File: src/rtl/pipe_hazard_sched_if.sv
// pipe_hazard_sched_if
//   Bundles the pipeline-side signals of the hazard scheduler.
//   master : pipeline datapath (drives ID/EX/MEM/WB status, receives controls)
//   slave  : the scheduler itself
//   Status  : id_valid, id_rs1, id_rs2, id_use_rs1, id_use_rs2, id_is_md,
//             ex_rd, ex_mem_read, mem_rd, mem_reg_write, wb_rd, wb_reg_write,
//             br_taken, md_done
//   Control : stall_if, stall_id, bubble_ex, flush_if, flush_id, fwd_a, fwd_b,
//             md_start, md_abort, stall_cnt, flush_cnt
interface pipe_hazard_sched_if;
   logic        id_valid;
   logic [4:0]  id_rs1;
   logic [4:0]  id_rs2;
   logic        id_use_rs1;
   logic        id_use_rs2;
   logic        id_is_md;
   logic [4:0]  ex_rd;
   logic        ex_mem_read;
   logic [4:0]  mem_rd;
   logic        mem_reg_write;
   logic [4:0]  wb_rd;
   logic        wb_reg_write;
   logic        br_taken;
   logic        md_done;
   logic        stall_if;
   logic        stall_id;
   logic        bubble_ex;
   logic        flush_if;
   logic        flush_id;
   logic [1:0]  fwd_a;
   logic [1:0]  fwd_b;
   logic        md_start;
   logic        md_abort;
   logic [31:0] stall_cnt;
   logic [31:0] flush_cnt;

   modport master (
      output id_valid, id_rs1, id_rs2, id_use_rs1, id_use_rs2, id_is_md,
             ex_rd, ex_mem_read, mem_rd, mem_reg_write, wb_rd, wb_reg_write,
             br_taken, md_done,
      input  stall_if, stall_id, bubble_ex, flush_if, flush_id, fwd_a, fwd_b,
             md_start, md_abort, stall_cnt, flush_cnt
   );

   modport slave (
      input  id_valid, id_rs1, id_rs2, id_use_rs1, id_use_rs2, id_is_md,
             ex_rd, ex_mem_read, mem_rd, mem_reg_write, wb_rd, wb_reg_write,
             br_taken, md_done,
      output stall_if, stall_id, bubble_ex, flush_if, flush_id, fwd_a, fwd_b,
             md_start, md_abort, stall_cnt, flush_cnt
   );
endinterface

File: src/rtl/pipe_hazard_sched.sv
// pipe_hazard_sched
//   Stall/flush/forward scheduler for the 5-stage RV32 pipeline. Generates
//   IF/ID hold, EX bubbles, IF/ID and ID/EX squash, EX operand forwarding
//   selects and the MUL/DIV start/abort handshake, plus saturating stall and
//   flush cycle counters.
//   clk  : rising-edge clock
//   rst  : synchronous active-high reset
//   hz   : scheduler side of pipe_hazard_sched_if (all status in, controls out)
//   FLUSH_LEN  : cycles flush_if stays high per taken branch (1..15)
//   MD_TIMEOUT : MD_BUSY cycles before a forced md_abort (2..255)
module pipe_hazard_sched #(
   parameter int unsigned FLUSH_LEN  = 1,
   parameter int unsigned MD_TIMEOUT = 64
) (
   input  logic                 clk,
   input  logic                 rst,
   pipe_hazard_sched_if.slave   hz
);

   typedef enum logic [1:0] {
      RUN     = 2'd0,
      FLUSH   = 2'd1,
      MD_BUSY = 2'd2
   } state_t;

   localparam logic [7:0] FLUSH_INIT = 8'(FLUSH_LEN - 1);
   localparam logic [7:0] MD_LAST    = 8'(MD_TIMEOUT - 1);

   state_t      state, state_nx;
   logic [7:0]  cnt, cnt_nx;
   logic [31:0] stall_cnt, flush_cnt;
   logic        load_use;
   logic        stall_if, stall_id, bubble_ex, flush_if, flush_id;
   logic        md_start, md_abort;

   // MEM result is younger than WB, so it takes precedence.
   function automatic logic [1:0] fwd_sel(
      input logic [4:0] rs,
      input logic [4:0] mem_rd,
      input logic       mem_we,
      input logic [4:0] wb_rd,
      input logic       wb_we
   );
      if (mem_we && (mem_rd != 5'd0) && (mem_rd == rs))
         return 2'b10;
      else if (wb_we && (wb_rd != 5'd0) && (wb_rd == rs))
         return 2'b01;
      else
         return 2'b00;
   endfunction

   assign hz.fwd_a = fwd_sel(hz.id_rs1, hz.mem_rd, hz.mem_reg_write,
                             hz.wb_rd, hz.wb_reg_write);
   assign hz.fwd_b = fwd_sel(hz.id_rs2, hz.mem_rd, hz.mem_reg_write,
                             hz.wb_rd, hz.wb_reg_write);

   assign load_use = hz.id_valid && hz.ex_mem_read && (hz.ex_rd != 5'd0) &&
                     ((hz.id_use_rs1 && (hz.ex_rd == hz.id_rs1)) ||
                      (hz.id_use_rs2 && (hz.ex_rd == hz.id_rs2)));

   always_ff @(posedge clk) begin
      if (rst) begin
         state <= RUN;
         cnt   <= '0;
      end else begin
         state <= state_nx;
         cnt   <= cnt_nx;
      end
   end

   always_comb begin
      state_nx  = state;
      cnt_nx    = cnt;
      stall_if  = 1'b0;
      stall_id  = 1'b0;
      bubble_ex = 1'b0;
      flush_if  = 1'b0;
      flush_id  = 1'b0;
      md_start  = 1'b0;
      md_abort  = 1'b0;

      case (state)
         RUN: begin
            if (hz.br_taken) begin
               flush_if  = 1'b1;
               flush_id  = 1'b1;
               bubble_ex = 1'b1;
               if (FLUSH_LEN > 1) begin
                  state_nx = FLUSH;
                  cnt_nx   = FLUSH_INIT;
               end
            end else if (load_use) begin
               stall_if  = 1'b1;
               stall_id  = 1'b1;
               bubble_ex = 1'b1;
            end else if (hz.id_valid && hz.id_is_md) begin
               md_start = 1'b1;
               stall_if = 1'b1;
               stall_id = 1'b1;
               cnt_nx   = '0;
               state_nx = MD_BUSY;
            end
         end

         FLUSH: begin
            flush_if = 1'b1;
            if (cnt <= 8'd1) begin
               state_nx = RUN;
               cnt_nx   = '0;
            end else begin
               cnt_nx = cnt - 8'd1;
            end
         end

         MD_BUSY: begin
            if (hz.md_done) begin
               state_nx = RUN;
               cnt_nx   = '0;
            end else begin
               stall_if  = 1'b1;
               stall_id  = 1'b1;
               bubble_ex = 1'b1;
               if (cnt == MD_LAST) begin
                  md_abort = 1'b1;
                  state_nx = RUN;
                  cnt_nx   = '0;
               end else begin
                  cnt_nx = cnt + 8'd1;
               end
            end
         end

         default: begin
            state_nx = RUN;
            cnt_nx   = '0;
         end
      endcase

      // Reset silences every control in the reset cycle itself, so an MD op
      // interrupted by reset never sees an abort pulse.
      if (rst) begin
         stall_if  = 1'b0;
         stall_id  = 1'b0;
         bubble_ex = 1'b0;
         flush_if  = 1'b0;
         flush_id  = 1'b0;
         md_start  = 1'b0;
         md_abort  = 1'b0;
      end
   end

   always_ff @(posedge clk) begin
      if (rst) begin
         stall_cnt <= '0;
         flush_cnt <= '0;
      end else begin
         if (stall_if && (stall_cnt != '1))
            stall_cnt <= stall_cnt + 32'd1;
         if (flush_if && (flush_cnt != '1))
            flush_cnt <= flush_cnt + 32'd1;
      end
   end

   assign hz.stall_if  = stall_if;
   assign hz.stall_id  = stall_id;
   assign hz.bubble_ex = bubble_ex;
   assign hz.flush_if  = flush_if;
   assign hz.flush_id  = flush_id;
   assign hz.md_start  = md_start;
   assign hz.md_abort  = md_abort;
   assign hz.stall_cnt = stall_cnt;
   assign hz.flush_cnt = flush_cnt;

endmodule
File: src/flat_wrapper.sv
// flat-port wrapper written by rule: the top's interface ports become plain ports
module pipe_hazard_sched_flat 
#(
   parameter int unsigned FLUSH_LEN  = 1,
   parameter int unsigned MD_TIMEOUT = 64
)
  (clk, rst, hz_id_valid, hz_id_rs1, hz_id_rs2, hz_id_use_rs1, hz_id_use_rs2, hz_id_is_md, hz_ex_rd, hz_ex_mem_read, hz_mem_rd, hz_mem_reg_write, hz_wb_rd, hz_wb_reg_write, hz_br_taken, hz_md_done, hz_stall_if, hz_stall_id, hz_bubble_ex, hz_flush_if, hz_flush_id, hz_fwd_a, hz_fwd_b, hz_md_start, hz_md_abort, hz_stall_cnt, hz_flush_cnt);
  pipe_hazard_sched_if hz_i ();
  input  logic clk;
  input  logic rst;
  input wire logic [$bits(hz_i.id_valid)-1:0] hz_id_valid;
  input wire logic [$bits(hz_i.id_rs1)-1:0] hz_id_rs1;
  input wire logic [$bits(hz_i.id_rs2)-1:0] hz_id_rs2;
  input wire logic [$bits(hz_i.id_use_rs1)-1:0] hz_id_use_rs1;
  input wire logic [$bits(hz_i.id_use_rs2)-1:0] hz_id_use_rs2;
  input wire logic [$bits(hz_i.id_is_md)-1:0] hz_id_is_md;
  input wire logic [$bits(hz_i.ex_rd)-1:0] hz_ex_rd;
  input wire logic [$bits(hz_i.ex_mem_read)-1:0] hz_ex_mem_read;
  input wire logic [$bits(hz_i.mem_rd)-1:0] hz_mem_rd;
  input wire logic [$bits(hz_i.mem_reg_write)-1:0] hz_mem_reg_write;
  input wire logic [$bits(hz_i.wb_rd)-1:0] hz_wb_rd;
  input wire logic [$bits(hz_i.wb_reg_write)-1:0] hz_wb_reg_write;
  input wire logic [$bits(hz_i.br_taken)-1:0] hz_br_taken;
  input wire logic [$bits(hz_i.md_done)-1:0] hz_md_done;
  output wire logic [$bits(hz_i.stall_if)-1:0] hz_stall_if;
  output wire logic [$bits(hz_i.stall_id)-1:0] hz_stall_id;
  output wire logic [$bits(hz_i.bubble_ex)-1:0] hz_bubble_ex;
  output wire logic [$bits(hz_i.flush_if)-1:0] hz_flush_if;
  output wire logic [$bits(hz_i.flush_id)-1:0] hz_flush_id;
  output wire logic [$bits(hz_i.fwd_a)-1:0] hz_fwd_a;
  output wire logic [$bits(hz_i.fwd_b)-1:0] hz_fwd_b;
  output wire logic [$bits(hz_i.md_start)-1:0] hz_md_start;
  output wire logic [$bits(hz_i.md_abort)-1:0] hz_md_abort;
  output wire logic [$bits(hz_i.stall_cnt)-1:0] hz_stall_cnt;
  output wire logic [$bits(hz_i.flush_cnt)-1:0] hz_flush_cnt;
  assign hz_i.id_valid = hz_id_valid;
  assign hz_i.id_rs1 = hz_id_rs1;
  assign hz_i.id_rs2 = hz_id_rs2;
  assign hz_i.id_use_rs1 = hz_id_use_rs1;
  assign hz_i.id_use_rs2 = hz_id_use_rs2;
  assign hz_i.id_is_md = hz_id_is_md;
  assign hz_i.ex_rd = hz_ex_rd;
  assign hz_i.ex_mem_read = hz_ex_mem_read;
  assign hz_i.mem_rd = hz_mem_rd;
  assign hz_i.mem_reg_write = hz_mem_reg_write;
  assign hz_i.wb_rd = hz_wb_rd;
  assign hz_i.wb_reg_write = hz_wb_reg_write;
  assign hz_i.br_taken = hz_br_taken;
  assign hz_i.md_done = hz_md_done;
  assign hz_stall_if = hz_i.stall_if;
  assign hz_stall_id = hz_i.stall_id;
  assign hz_bubble_ex = hz_i.bubble_ex;
  assign hz_flush_if = hz_i.flush_if;
  assign hz_flush_id = hz_i.flush_id;
  assign hz_fwd_a = hz_i.fwd_a;
  assign hz_fwd_b = hz_i.fwd_b;
  assign hz_md_start = hz_i.md_start;
  assign hz_md_abort = hz_i.md_abort;
  assign hz_stall_cnt = hz_i.stall_cnt;
  assign hz_flush_cnt = hz_i.flush_cnt;
  pipe_hazard_sched #(.FLUSH_LEN(FLUSH_LEN), .MD_TIMEOUT(MD_TIMEOUT)) u_core (.clk(clk), .rst(rst), .hz(hz_i));
endmodule
File: config.mk
export PLATFORM = asap7
export DESIGN_NAME = pipe_hazard_sched_flat
export DESIGN_NICKNAME = d
export VERILOG_FILES = /design/src/rtl/pipe_hazard_sched_if.sv /design/src/rtl/pipe_hazard_sched.sv /design/src/flat_wrapper.sv
export SDC_FILE = /design/constraint.sdc
export NUM_CORES = 1
export LEC_CHECK = 0
export BUFFER_PORTS_ARGS = -buffer_cell BUFx2_ASAP7_75t_R
export CORE_MARGIN = 1
export CORE_UTILIZATION = 56
export CORNER = WC
export DETAILED_ROUTE_END_ITERATION = 10
export GPL_TIMING_DRIVEN = 0
export PLACE_DENSITY = 0.9
export SLEW_MARGIN = 20
export SYNTH_ARGS = -nofsm -noshare
export SYNTH_HDL_FRONTEND = slang
export SYNTH_SLANG_ARGS = --single-unit
File: constraint.sdc
# times in ps, capacitances in fF
create_clock -name clk -period 600 [get_ports clk]
set_clock_uncertainty 10 [all_clocks]
set_input_delay 120 -clock clk [delete_from_list [all_inputs] [get_ports clk]]
set_output_delay 120 -clock clk [all_outputs]
set_load 3 [all_outputs]
After elaboration in Yosys (flattened, before gate mapping):

Cells that the tools add are included.

* output and inout port bits: 75
* bits in registers: 74
* input bits: 36

* add/sub/neg operators: 4
* multiplexer cells: 41
* order comparisons: 1
* reductions and logical operators: 21
* eq/ne operators: 16

Operators with widths (count)
* 32-bit by 1-bit adder with 32-bit output (second input constant): 2
* 32-bit != test (second input constant): 2
* 8-bit 2-to-1 mux: 6
* 5-bit == test: 6
* 8-bit one-hot mux with 3 select lines: 1
* 1-bit 2-to-1 mux: 22
* 2-bit 2-to-1 mux: 8
* 5-bit nonzero test: 3
* 1-bit logical AND: 14
* 8-bit by 1-bit adder with 8-bit output (second input constant): 1
* 8-bit by 6-bit == test with 1-bit output (second input constant): 1
* 8-bit by 1-bit less-or-equal comparator with 1-bit output (second input constant): 1
* 8-bit by 1-bit subtractor with 8-bit output (second input constant): 1
* 1-bit one-hot mux with 2 select lines: 3
* 2-bit one-hot mux with 3 select lines: 1
* 5-bit AND reduction: 1
* 2-bit by 1-bit != test with 1-bit output (second input constant): 2
* 2-bit != test (second input constant): 2
* 3-bit by 2-bit != test with 1-bit output (second input constant): 1
* 3-bit AND reduction: 1
* 2-bit by 1-bit == test with 1-bit output (second input constant): 1
* 2-bit == test (second input constant): 1
* 2-bit zero test: 1
* 1-bit logical OR: 1

Logic depth before layout (Yosys ltp):

Gate-level depths: netlist of run 1.

* depth in word-level cells: 9
* gate-level depth with buffers: 11
* mapped depth without buffers: 9

Worst setup path after synthesis of run 1:

Ideal clock, no wire load.

* path type: input port to output port
* start point: input port rst
* end point: output port hz_stall_if
* path buffers: 3
* stages: 9
* data required time: 470.0 ps
* setup slack: 43.9 ps
* data arrival time: 426.1 ps
* cell sequence: BUFx6f > INVx1 > BUFx2 > NAND2x1 > NOR2x1 > NAND3x1 > AND2x2 > INVx1 > BUFx2

* longest elaborated chain between the ends: 1

RTL lines
* start: declaration: RTL line flat_wrapper.sv:10 `input logic rst;`
* 1-bit 2-to-1 mux
* end: declaration: RTL line flat_wrapper.sv:25 `output wire logic [$bits(hz_i.stall_if)-1:0] hz_stall_if;`

Every way passes these cells.

Worst setup path after layout of run 1:

* start point: input port hz_id_rs1[1]
* end point: output port hz_stall_if

* longest elaborated chain between the ends: 8

RTL lines
* start: declaration: RTL line flat_wrapper.sv:12 `input wire logic [$bits(hz_i.id_rs1)-1:0] hz_id_rs1;`
* 5-bit == test: RTL line pipe_hazard_sched.sv:58 `((hz.id_use_rs1 && (hz.ex_rd == hz.id_rs1)) ||`
* 1-bit logical AND: RTL line pipe_hazard_sched.sv:58
* 1-bit logical OR: RTL line pipe_hazard_sched.sv:58
* 1-bit logical AND: RTL line pipe_hazard_sched.sv:57 `assign load_use = hz.id_valid && hz.ex_mem_read && (hz.ex_rd != 5'd0) &&`
* 1-bit 2-to-1 mux: RTL line pipe_hazard_sched.sv:92 `end else if (load_use) begin`
* 1-bit 2-to-1 mux: RTL line pipe_hazard_sched.sv:84 `if (hz.br_taken) begin`
* 1-bit one-hot mux with 2 select lines: RTL line pipe_hazard_sched.sv:82 `case (state)`
* 1-bit 2-to-1 mux: RTL line pipe_hazard_sched.sv:141 `if (rst) begin`

Every way passes these cells.

==> impl_metrics.toml, run 1 <==
[status]
outcome = "complete, no violations"

[critical_path]
setup.worst_path.end_class = "output pin"
cp_max_fo = 4
cp_data_required_time_ps = 470
critPathLaunchType = "input port"
cpMostUsedCell = "BUFx2"
reg2reg_slack_ps = 11
cp_cell_sequence = "BUFx2 -> XNOR2x2 -> AND2x2 -> AO32x1 -> NAND3x1 -> AND2x2 -> INVx1 -> BUFx2 -> BUFx2"
path_depth = 9
path_class = "input port to output pin"
cp-startpoint = "hz_id_rs1[1]"
crit_buf_inv = 4
crit_arrival_ps = 462
crit_path_end = "hz_stall_if"
reg2reg_depth = 9
cpMaxStageDelayCell = "AO32x1"
max_stage_delay_ps = 57
cpLargestDelayFamily = "buffers and inverters"
timing.rr.start = "u_core.hz.stall_cnt[3]$_SDFFE_PP0P_"
rr_endpoint = "u_core.hz.stall_cnt[13]$_SDFFE_PP0P_"

[logic_synthesis]
avgSynthCellArea_sq_um = 0.123
ys_ff_latch = 73
syn_area_sq_um = 65.3
yosysWarnings = 1
synth.yosys.seq_area_share_pct = 32.6
yosysUniqueCellTypes = 35
netlist_instances = 532
syn_nets = 568

[floorplanning]
core_sq_um = 113
fp.dieW_um = 12.8
start_util_pct = 57.8
die_h_um = 12.8
ios = 111
dieArea_sq_um = 164
rows = 39

[routing]
routed_wl_mm = 1.44
m3_length_um = 713
routedLengthm2_um = 490
drt-initial-drc-count = 109
drc_errors = 0
route.m4.wl_um = 197
viasPerCell = 7.07
drt_first_pass_iters = 4
vias = 5280
ant_nets = 0
wire_per_inst_um = 1.93

[sta]
rsz0062_at_grt = "no"
tightest_slew_ps = 129
hold_violations = 0
finalSetupViolCount = 0
period_needed_ps = 592
fmax_mhz = 1690
slew_violations = 0
setup_slack_ps = 7.80
max-slew-margin-rel_pct = 59.6
min_period_over_period_pct = 98.7

[global_routing]
first_global_vias = 4985
grt_max_degree = 13
grt_overflow_total = 0
grt_usage_pct = 10.8
grt_pass1_wl_mm = 2.31

[placement]
io_buffers = 109
hpwl_mm = 1.11
place_congestion = 0.559
place_ws_ps = -9.63
placed_cell_area_sq_um = 75.6

[clock_tree]
cts_max_path_buffers = 2
cts_tree = "done"
clkTransAtPathRegs_ps = 36
clk_latency_ps = 95
cts_root_buf = "BUFx4"
cts_sinks = 73
cts-buffers-inserted = 9
h-tree-depth = 3

[final_layout]
layout-drive-gt1-share_pct = 43.2
nNetsFinal = 700
antennaDiodeCount = 0
stdcell_area_sq_um = 78.7
area_growth_pct = 20.5
fillers = 574

[hold_path]
hold_path.class = "input port to register"

[job]
cap_violations = 0

[power_and_ir_drop]
p_leak_nw = 1080
peakVddDrop_mv = 1.73
power_density_mw_per_mm2 = 2940
## metal layers
metal  global-route usage [%]  share of wire (%)  up-vias
M7                          0                  0        -
M6                          0                  0        0
M5                       3.19                2.9        0
M4                       5.30                 14       67
M3                       21.8                 49      410
M2                       22.5                 34     2738
M1                          -                  -     2065
## worst min path at each step
stage	depth (start not counted)	to	start	slack, ps
global placement	1	u_core.cnt[5]$_SDFFE_PP0P_	u_core.cnt[5]$_SDFFE_PP0P_	70
CTS	4	u_core.hz.stall_cnt[3]$_SDFFE_PP0P_	rst	52
global route	4	u_core.hz.stall_cnt[3]$_SDFFE_PP0P_	rst	49
detailed placement	1	u_core.cnt[5]$_SDFFE_PP0P_	u_core.cnt[5]$_SDFFE_PP0P_	71
finish	4	u_core.hz.stall_cnt[3]$_SDFFE_PP0P_	rst	53
floorplan	1	u_core.cnt[3]$_SDFFE_PP0P_	u_core.cnt[3]$_SDFFE_PP0P_	68
## layout by cell type (no fill, tap or decap), drive strengths merged, types with 10 or more instances in the layout
master	netlist	final
OR4	20	20
BUF	34	169
OAI21	20	20
NOR2	26	26
AOI21	10	10
AO21	26	26
AND3	27	27
OA21	11	11
NAND2	18	18
AND2	17	17
OR5	16	16
DFFHQN	73	73
OR2	19	19
OA211	15	15
XNOR2	40	40
INV	83	85
OR3	41	41
## synthesized netlist by cell type
| library cell | n | area share (%) |
|---|---|---|
| OR3x1 | 41 | 5.5 |
| AND5x2 | 1 | 0.45 |
| OR2x4 | 1 | 0.18 |
| INVx1 | 83 | 5.6 |
| NOR2x1 | 26 | 3.5 |
| OR5x2 | 3 | 0.60 |
| BUFx5 | 1 | 0.18 |
| OA21x2 | 11 | 1.7 |
| OR4x1 | 18 | 2.8 |
| AND4x1 | 7 | 1.1 |
| DFFHQNx1 | 73 | 33 |
| NAND2x1 | 16 | 2.1 |
| AND3x1 | 27 | 3.6 |
| BUFx6f | 1 | 0.22 |
| OA31x2 | 4 | 1.3 |
| AND5x1 | 3 | 0.54 |
| AOI22x1 | 1 | 0.22 |
| BUFx3 | 5 | 0.67 |
| OR4x2 | 2 | 0.36 |
| XNOR2x2 | 40 | 9.8 |
| NOR3x1 | 9 | 2.2 |
| AND2x2 | 17 | 2.3 |
| OA211x2 | 15 | 2.7 |
| OAI22x1 | 2 | 0.45 |
| AO21x1 | 26 | 3.5 |
| AO32x1 | 1 | 0.18 |
| OR5x1 | 13 | 2.3 |
| NAND3x1 | 2 | 0.49 |
| BUFx2 | 26 | 2.9 |
| AOI211x1 | 6 | 1.6 |
| BUFx4 | 1 | 0.16 |
| NAND2x2 | 2 | 0.45 |
| OAI21x1 | 20 | 3.6 |
| OR2x2 | 18 | 2.4 |
| AOI21x1 | 10 | 1.8 |
## state kept, by name, summed over array words and instances, names as in the netlist
name,count
u_core.hz.stall_cnt,32
u_core.state,1
u_core.cnt,8
u_core.hz.flush_cnt,32
## kinds of logic (layout without fill, tap and decap cells)
logic type,after synthesis,after routing,share of synthesized area [%]
compound gates,96,96,17.0
xor+xnor,40,40,9.82
simple gates,206,206,30.9
buf+inv,117,254,9.68
flops,73,73,32.6
## repair_timing
action                     in CTS  in global routing
pin swaps                       2                  0
hold buffers                    0                  0
setup buffers                   5                  7
gates resized for setup         2                  2
gates cloned                    0                  0
setup endpoints to repair       2                  8
## worst min-delay path, cell delays in order
cell and delay, ps:
BUFx6f 23, NOR2x1 17, OAI21x1 11, NAND2x1 10
## cell type report
cell class	instances	area, sq um	area share, %
Timing Repair Buffer	121	8.84	11.2
Sequential cell	73	21.3	27.0
Buffer	34	2.70	3.43
Clock buffer	14	2.00	2.54
Tap cell	78	2.27	2.89
Multi-Input combinational cell	342	37.9	48.1
Inverter	83	3.63	4.61
Clock inverter	2	0.146	0.185
## report_power, final
group          internal (mW)  switching [mW]
Combinational         0.0131          0.0123
Clock                 0.0508          0.0407
Sequential             0.113        0.000453
## through the flow
stage	power (mW)	util [%]	cells	hold WS, ps	TNS, ps
final	0.232	69.6	747	53.4	0
after detailed placement	0.144	66.8	719	71.3	-9.63
after CTS	0.232	69.1	740	52.1	0
after floorplan	0.136	-	532	68.2	0
after global routing	0.237	69.6	747	49.0	0
after global placement	0.144	66.8	719	70.2	-5.25
Note: power is estimated with default switching activity, not from simulation.
==> run 2, diff against run 1 <==
PLACE_DENSITY = 0.83   (was 0.9)
==> run 2 against run 1 <==
  * Via count down 2.1%
  * Setup slack better by 4.9 ps
  * First-iteration DRC count rose by 25%
  * Die area did not move
  * Largest cell class unchanged
  * Critical endpoint is now hz_md_abort
  * Clock power shrank 0.5%
  * Global-route usage fell by 0.17 points
==> impl_metrics.toml, run 2 (same netlist as run 1, synthesis figures left out) <==
[clock_tree]
clkTransAtPathRegs_ps = 36
cts_tree = "done"
cts-buffers-inserted = 9
ctsHoldBuffers = 0
cts_sinks = 73
h-tree-depth = 3
cts_root_buf = "BUFx4"
clk_latency_ps = 92
cts_max_path_buffers = 2

[sta]
hold_slack_ps = 54.7
rsz0062_at_grt = "no"
tns_ps = 0
tightest_slew_ps = 136
period_needed_ps = 587
hold_violations = 0
finalSetupViolCount = 0
max-slew-margin-rel_pct = 57.5
fmax_mhz = 1700
min_period_over_period_pct = 97.9
slew_violations = 0

[floorplanning]
start_util_pct = 57.8
rows = 39
core_sq_um = 113
ios = 111
dieArea_sq_um = 164
fp.dieW_um = 12.8
die_h_um = 12.8

[global_routing]
grt_use_m4_pct = 4.54
use_m2_pct = 22.9
first_global_vias = 5008
top_usage_layer = "M2"
grt_util_m3_pct = 21.9
grt_overflow_total = 0
grt_max_degree = 13
grt_usage_pct = 10.6
grt_pass1_wl_mm = 2.32

[power_and_ir_drop]
power_density_mw_per_mm2 = 2920
peakVddDrop_mv = 2.17
p_leak_nw = 1080

[critical_path]
cp_data_required_time_ps = 470
setup.worst_path.end_class = "output pin"
cp_max_fo = 5
critPathLaunchType = "register"
path_class = "register to output pin"
crit_arrival_ps = 457

[final_layout]
stdcell_area_sq_um = 79.2
final_common_cell = "BUFx2"
nNetsFinal = 704
layout-drive-gt1-share_pct = 44.0
top_regs = "u_core.hz.flush_cnt x32, u_core.hz.stall_cnt x32, u_core.cnt x8"
layout_common_cells = "BUFx2, INVx1, DFFHQNx1"
final_core_util_pct = 70.0
area_growth_pct = 21.2
antennaDiodeCount = 0

[placement]
placed_cell_area_sq_um = 75.6
hpwl_mm = 1.10
io_buffers = 109
place_congestion = 0.552

[status]
outcome = "complete, no violations"

[routing]
drc_errors = 0
routed_wl_mm = 1.42
ant_nets = 0
viasPerCell = 6.88
vias = 5167
wire_per_inst_um = 1.89
drt_first_pass_iters = 4
drt-initial-drc-count = 136

[job]
cap_violations = 0

[hold_path]
hold_path.class = "input port to register"
-- run 2: cell types whose count changed in the layout (fill, tap and decap cells not counted), sizes merged --
cell	previous run	this run
BUF	169	173
-- run 2: what timing repair did --
item                                    CTS  global route
resized for setup                         2             5
pin swaps                                 3             1
endpoints found under the setup margin    2             7
setup buffers                             5            11
-- run 2: where the power goes --
group          internal, mW  switching [mW]  total, mW
registers             0.113        0.000474      0.114
clock network        0.0508          0.0402     0.0910
logic                0.0133          0.0124     0.0265
-- run 2: worst max-delay path, stage by stage (launching register included) --
cell	delay, ps
DFFHQNx1	100
OR4x1	84
NOR2x1	26
AND2x2	38
AND3x2	50
AND2x2	33
BUFx2	34
-- run 2: worst paths after layout --
path / endpoint / start / cells past startpoint / slack (ps)
hold / removal: u_core.hz.stall_cnt[3]$_SDFFE_PP0P_ / rst / 4 / 55
setup reg to reg: u_core.hz.flush_cnt[26]$_SDFFE_PP0P_ / u_core.hz.flush_cnt[3]$_SDFFE_PP0P_ / 7 / 16
hold reg to reg: u_core.cnt[5]$_SDFFE_PP0P_ / u_core.cnt[5]$_SDFFE_PP0P_ / 1 / 71
setup / recovery: hz_md_abort / u_core.cnt[1]$_SDFFE_PP0P_ / 6 / 13
-- run 2: metrics by stage --
step / total power, mW / worst slack [ps] / std cells
floorplan: 0.136 / 43.9 / 532
global placement: 0.144 / -7.50 / 719
detailed placement: 0.144 / -8.26 / 719
CTS: 0.232 / 1.98 / 740
global route: 0.237 / 2.14 / 751
finish: 0.232 / 12.7 / 751
-- run 2: final cells by class --
cell class	instances	area, sq um
Sequential cell	73	21.3
Inverter	83	3.65
Clock inverter	2	0.146
Timing Repair Buffer	125	9.13
Clock buffer	14	2.00
Tap cell	78	2.27
Multi-Input combinational cell	342	38.0
Buffer	34	2.70
Fill cell	566	34.0
-- run 2: metal layers --
layer | up-vias | share of wire [%] | wire [um]
M4 | 53 | 13 | 181
M1 | 2072 | - | -
M2 | 2694 | 35 | 494
M5 | 0 | 2.1 | 30
M6 | 0 | 0 | 0
M3 | 348 | 50 | 710
M7 | - | 0 | 0
==> run 3, diff against run 2 <==
BUFFER_PORTS_ARGS = -buffer_cell BUFx4_ASAP7_75t_R   (was -buffer_cell BUFx2_ASAP7_75t_R)
MAX_ROUTING_LAYER = M5   (was not set)
==> run 3 against run 2 <==
  * Global-route usage increased by 3.2 points
  * Sequential share of layout area shrank 0.80 points
  * Design area up 3.1%
  * Maximum frequency shrank 0.31%
  * Critical path depth up 3
  * Critical endpoint is now hz_stall_if
  * Register-to-register slack got worse by 2 ps
  * Routed wire length down 1.3%
  * Critical path type is now input port to output pin
==> impl_metrics.toml, run 3 (same netlist as run 1, synthesis figures left out) <==
[routing]
drc_errors = 0
vias = 5121
routed_wl_mm = 1.40
ant_nets = 0
viasPerCell = 6.87
wire_per_inst_um = 1.88
drt-initial-drc-count = 91
drt_first_pass_iters = 4

[sta]
min_period_over_period_pct = 98.2
period_needed_ps = 589
hold_violations = 0
tightest_slew_ps = 130
slew_violations = 0
finalSetupViolCount = 0
max-slew-margin-rel_pct = 59.5
fmax_mhz = 1700

[critical_path]
path_class = "input port to output pin"
critPathLaunchType = "input port"
setup.worst_path.end_class = "output pin"
cp_cell_sequence = "BUFx4 -> XNOR2x2 -> AND2x2 -> AO32x1 -> NAND3x1 -> AND2x4 -> INVx2 -> BUFx2 -> BUFx4"
cp_max_fo = 4
cpMostUsedCell = "BUFx4"
reg2reg_depth = 7
crit_path_end = "hz_stall_if"
crit_arrival_ps = 459
timing.rr.start = "u_core.hz.flush_cnt[3]$_SDFFE_PP0P_"
max_stage_delay_ps = 57
cp_data_required_time_ps = 470
cpMaxStageDelayCell = "AO32x1"
cp-startpoint = "hz_id_rs1[1]"
rr_endpoint = "u_core.hz.flush_cnt[26]$_SDFFE_PP0P_"
reg2reg_slack_ps = 14

[final_layout]
fillers = 597
instances_no_fill = 745
layout-drive-gt1-share_pct = 43.2
top_regs = "u_core.hz.flush_cnt x32, u_core.hz.stall_cnt x32, u_core.cnt x8"
layout_common_cells = "BUFx4, INVx1, DFFHQNx1"
final_common_cell = "BUFx4"
area_growth_pct = 24.9
antennaDiodeCount = 0
nNetsFinal = 699

[clock_tree]
cts_root_buf = "BUFx4"
ctsHoldBuffers = 0
cts_max_path_buffers = 2
clkTransAtPathRegs_ps = 33
h-tree-depth = 3
cts_tree = "done"
cts_sinks = 73
clk_latency_ps = 91
cts-buffers-inserted = 9

[placement]
io_buffers = 109
place_congestion = 0.589
hpwl_mm = 1.10
placed_cells = 719

[hold_path]
worstHoldStart = "rst"
hold_path.class = "input port to register"

[power_and_ir_drop]
power_density_mw_per_mm2 = 2710
peakVddDrop_mv = 1.99
p_total_mw = 0.221
p_leak_nw = 1230

[status]
outcome = "complete, no violations"

[global_routing]
grt_usage_pct = 13.8
grt_overflow_total = 0
grt_pass1_wl_mm = 2.30
grt_max_degree = 12
first_global_vias = 4971

[floorplanning]
dieArea_sq_um = 164
ios = 111
core_sq_um = 113
start_util_pct = 57.8
die_h_um = 12.8
fp.dieW_um = 12.8
rows = 39

[job]
cap_violations = 0
run 3: cell count changes in the layout (fill, tap and decap cells not counted), sizes merged:
cell	change
BUF	-5
INV	-1
run 3: through the flow:
step                      setup WS [ps]  utilization [%]  hold slack (ps)  cell area [sq um]  setup TNS (ps)
after floorplan                    43.9                -             68.2               65.3               0
after global placement            -16.5             69.6             70.5               78.7           -16.5
after detailed placement          -20.6             69.6             72.1               78.7           -20.6
after CTS                          6.23             71.4             54.6               80.8               0
after global routing             -0.471             72.1             54.1               81.6          -0.471
final                              10.9             72.1             56.8               81.6               0
run 3: critical path, delay by kind of cell:
kind            cells  cell delay, ps
compound gates      1              57
xor+xnor            1              54
buf+inv             4             123
simple gates        3             103
run 3: metal layers:
layer | vias to the layer above | routed length, um | GRT usage (%)
M4 | 53 | 151 | 3.50
M1 | 2061 | - | -
M7 | - | 0 | -
M2 | 2684 | 513 | 23.6
M6 | 0 | 0 | -
M5 | 0 | 33 | 3.11
M3 | 323 | 701 | 21.4
run 3: timing repair:
item,CTS,global route
gates resized for setup,1,5
pin swaps,2,2
endpoints found under the setup margin,2,8
setup buffers,4,7
run 3: area by class of cell:
type | instances | area, sq um | share of cell area [%]
multi-input cells | 342 | 38.1 | 46.6
flip-flops and latches | 73 | 21.3 | 26.1
repair buffers | 120 | 11.9 | 14.6
inverters | 83 | 3.65 | 4.47
plain buffers | 34 | 2.70 | 3.30
well taps | 78 | 2.27 | 2.79
clock buffers | 14 | 1.68 | 2.05
clock inverters | 1 | 0.0729 | 0.0893
run 3: worst min path at each step:
stage / to / cells after the start
finish: u_core.hz.stall_cnt[3]$_SDFFE_PP0P_ / 4
global placement: u_core.cnt[5]$_SDFFE_PP0P_ / 1
global route: u_core.hz.stall_cnt[3]$_SDFFE_PP0P_ / 4
CTS: u_core.hz.stall_cnt[3]$_SDFFE_PP0P_ / 4
detailed placement: u_core.cnt[5]$_SDFFE_PP0P_ / 1
floorplan: u_core.cnt[3]$_SDFFE_PP0P_ / 1
run 3: power by group:
part           total, mW  internal, mW  switching [mW]
Clock             0.0784        0.0405          0.0379
Combinational     0.0286        0.0154          0.0122
Sequential         0.114         0.113        0.000445
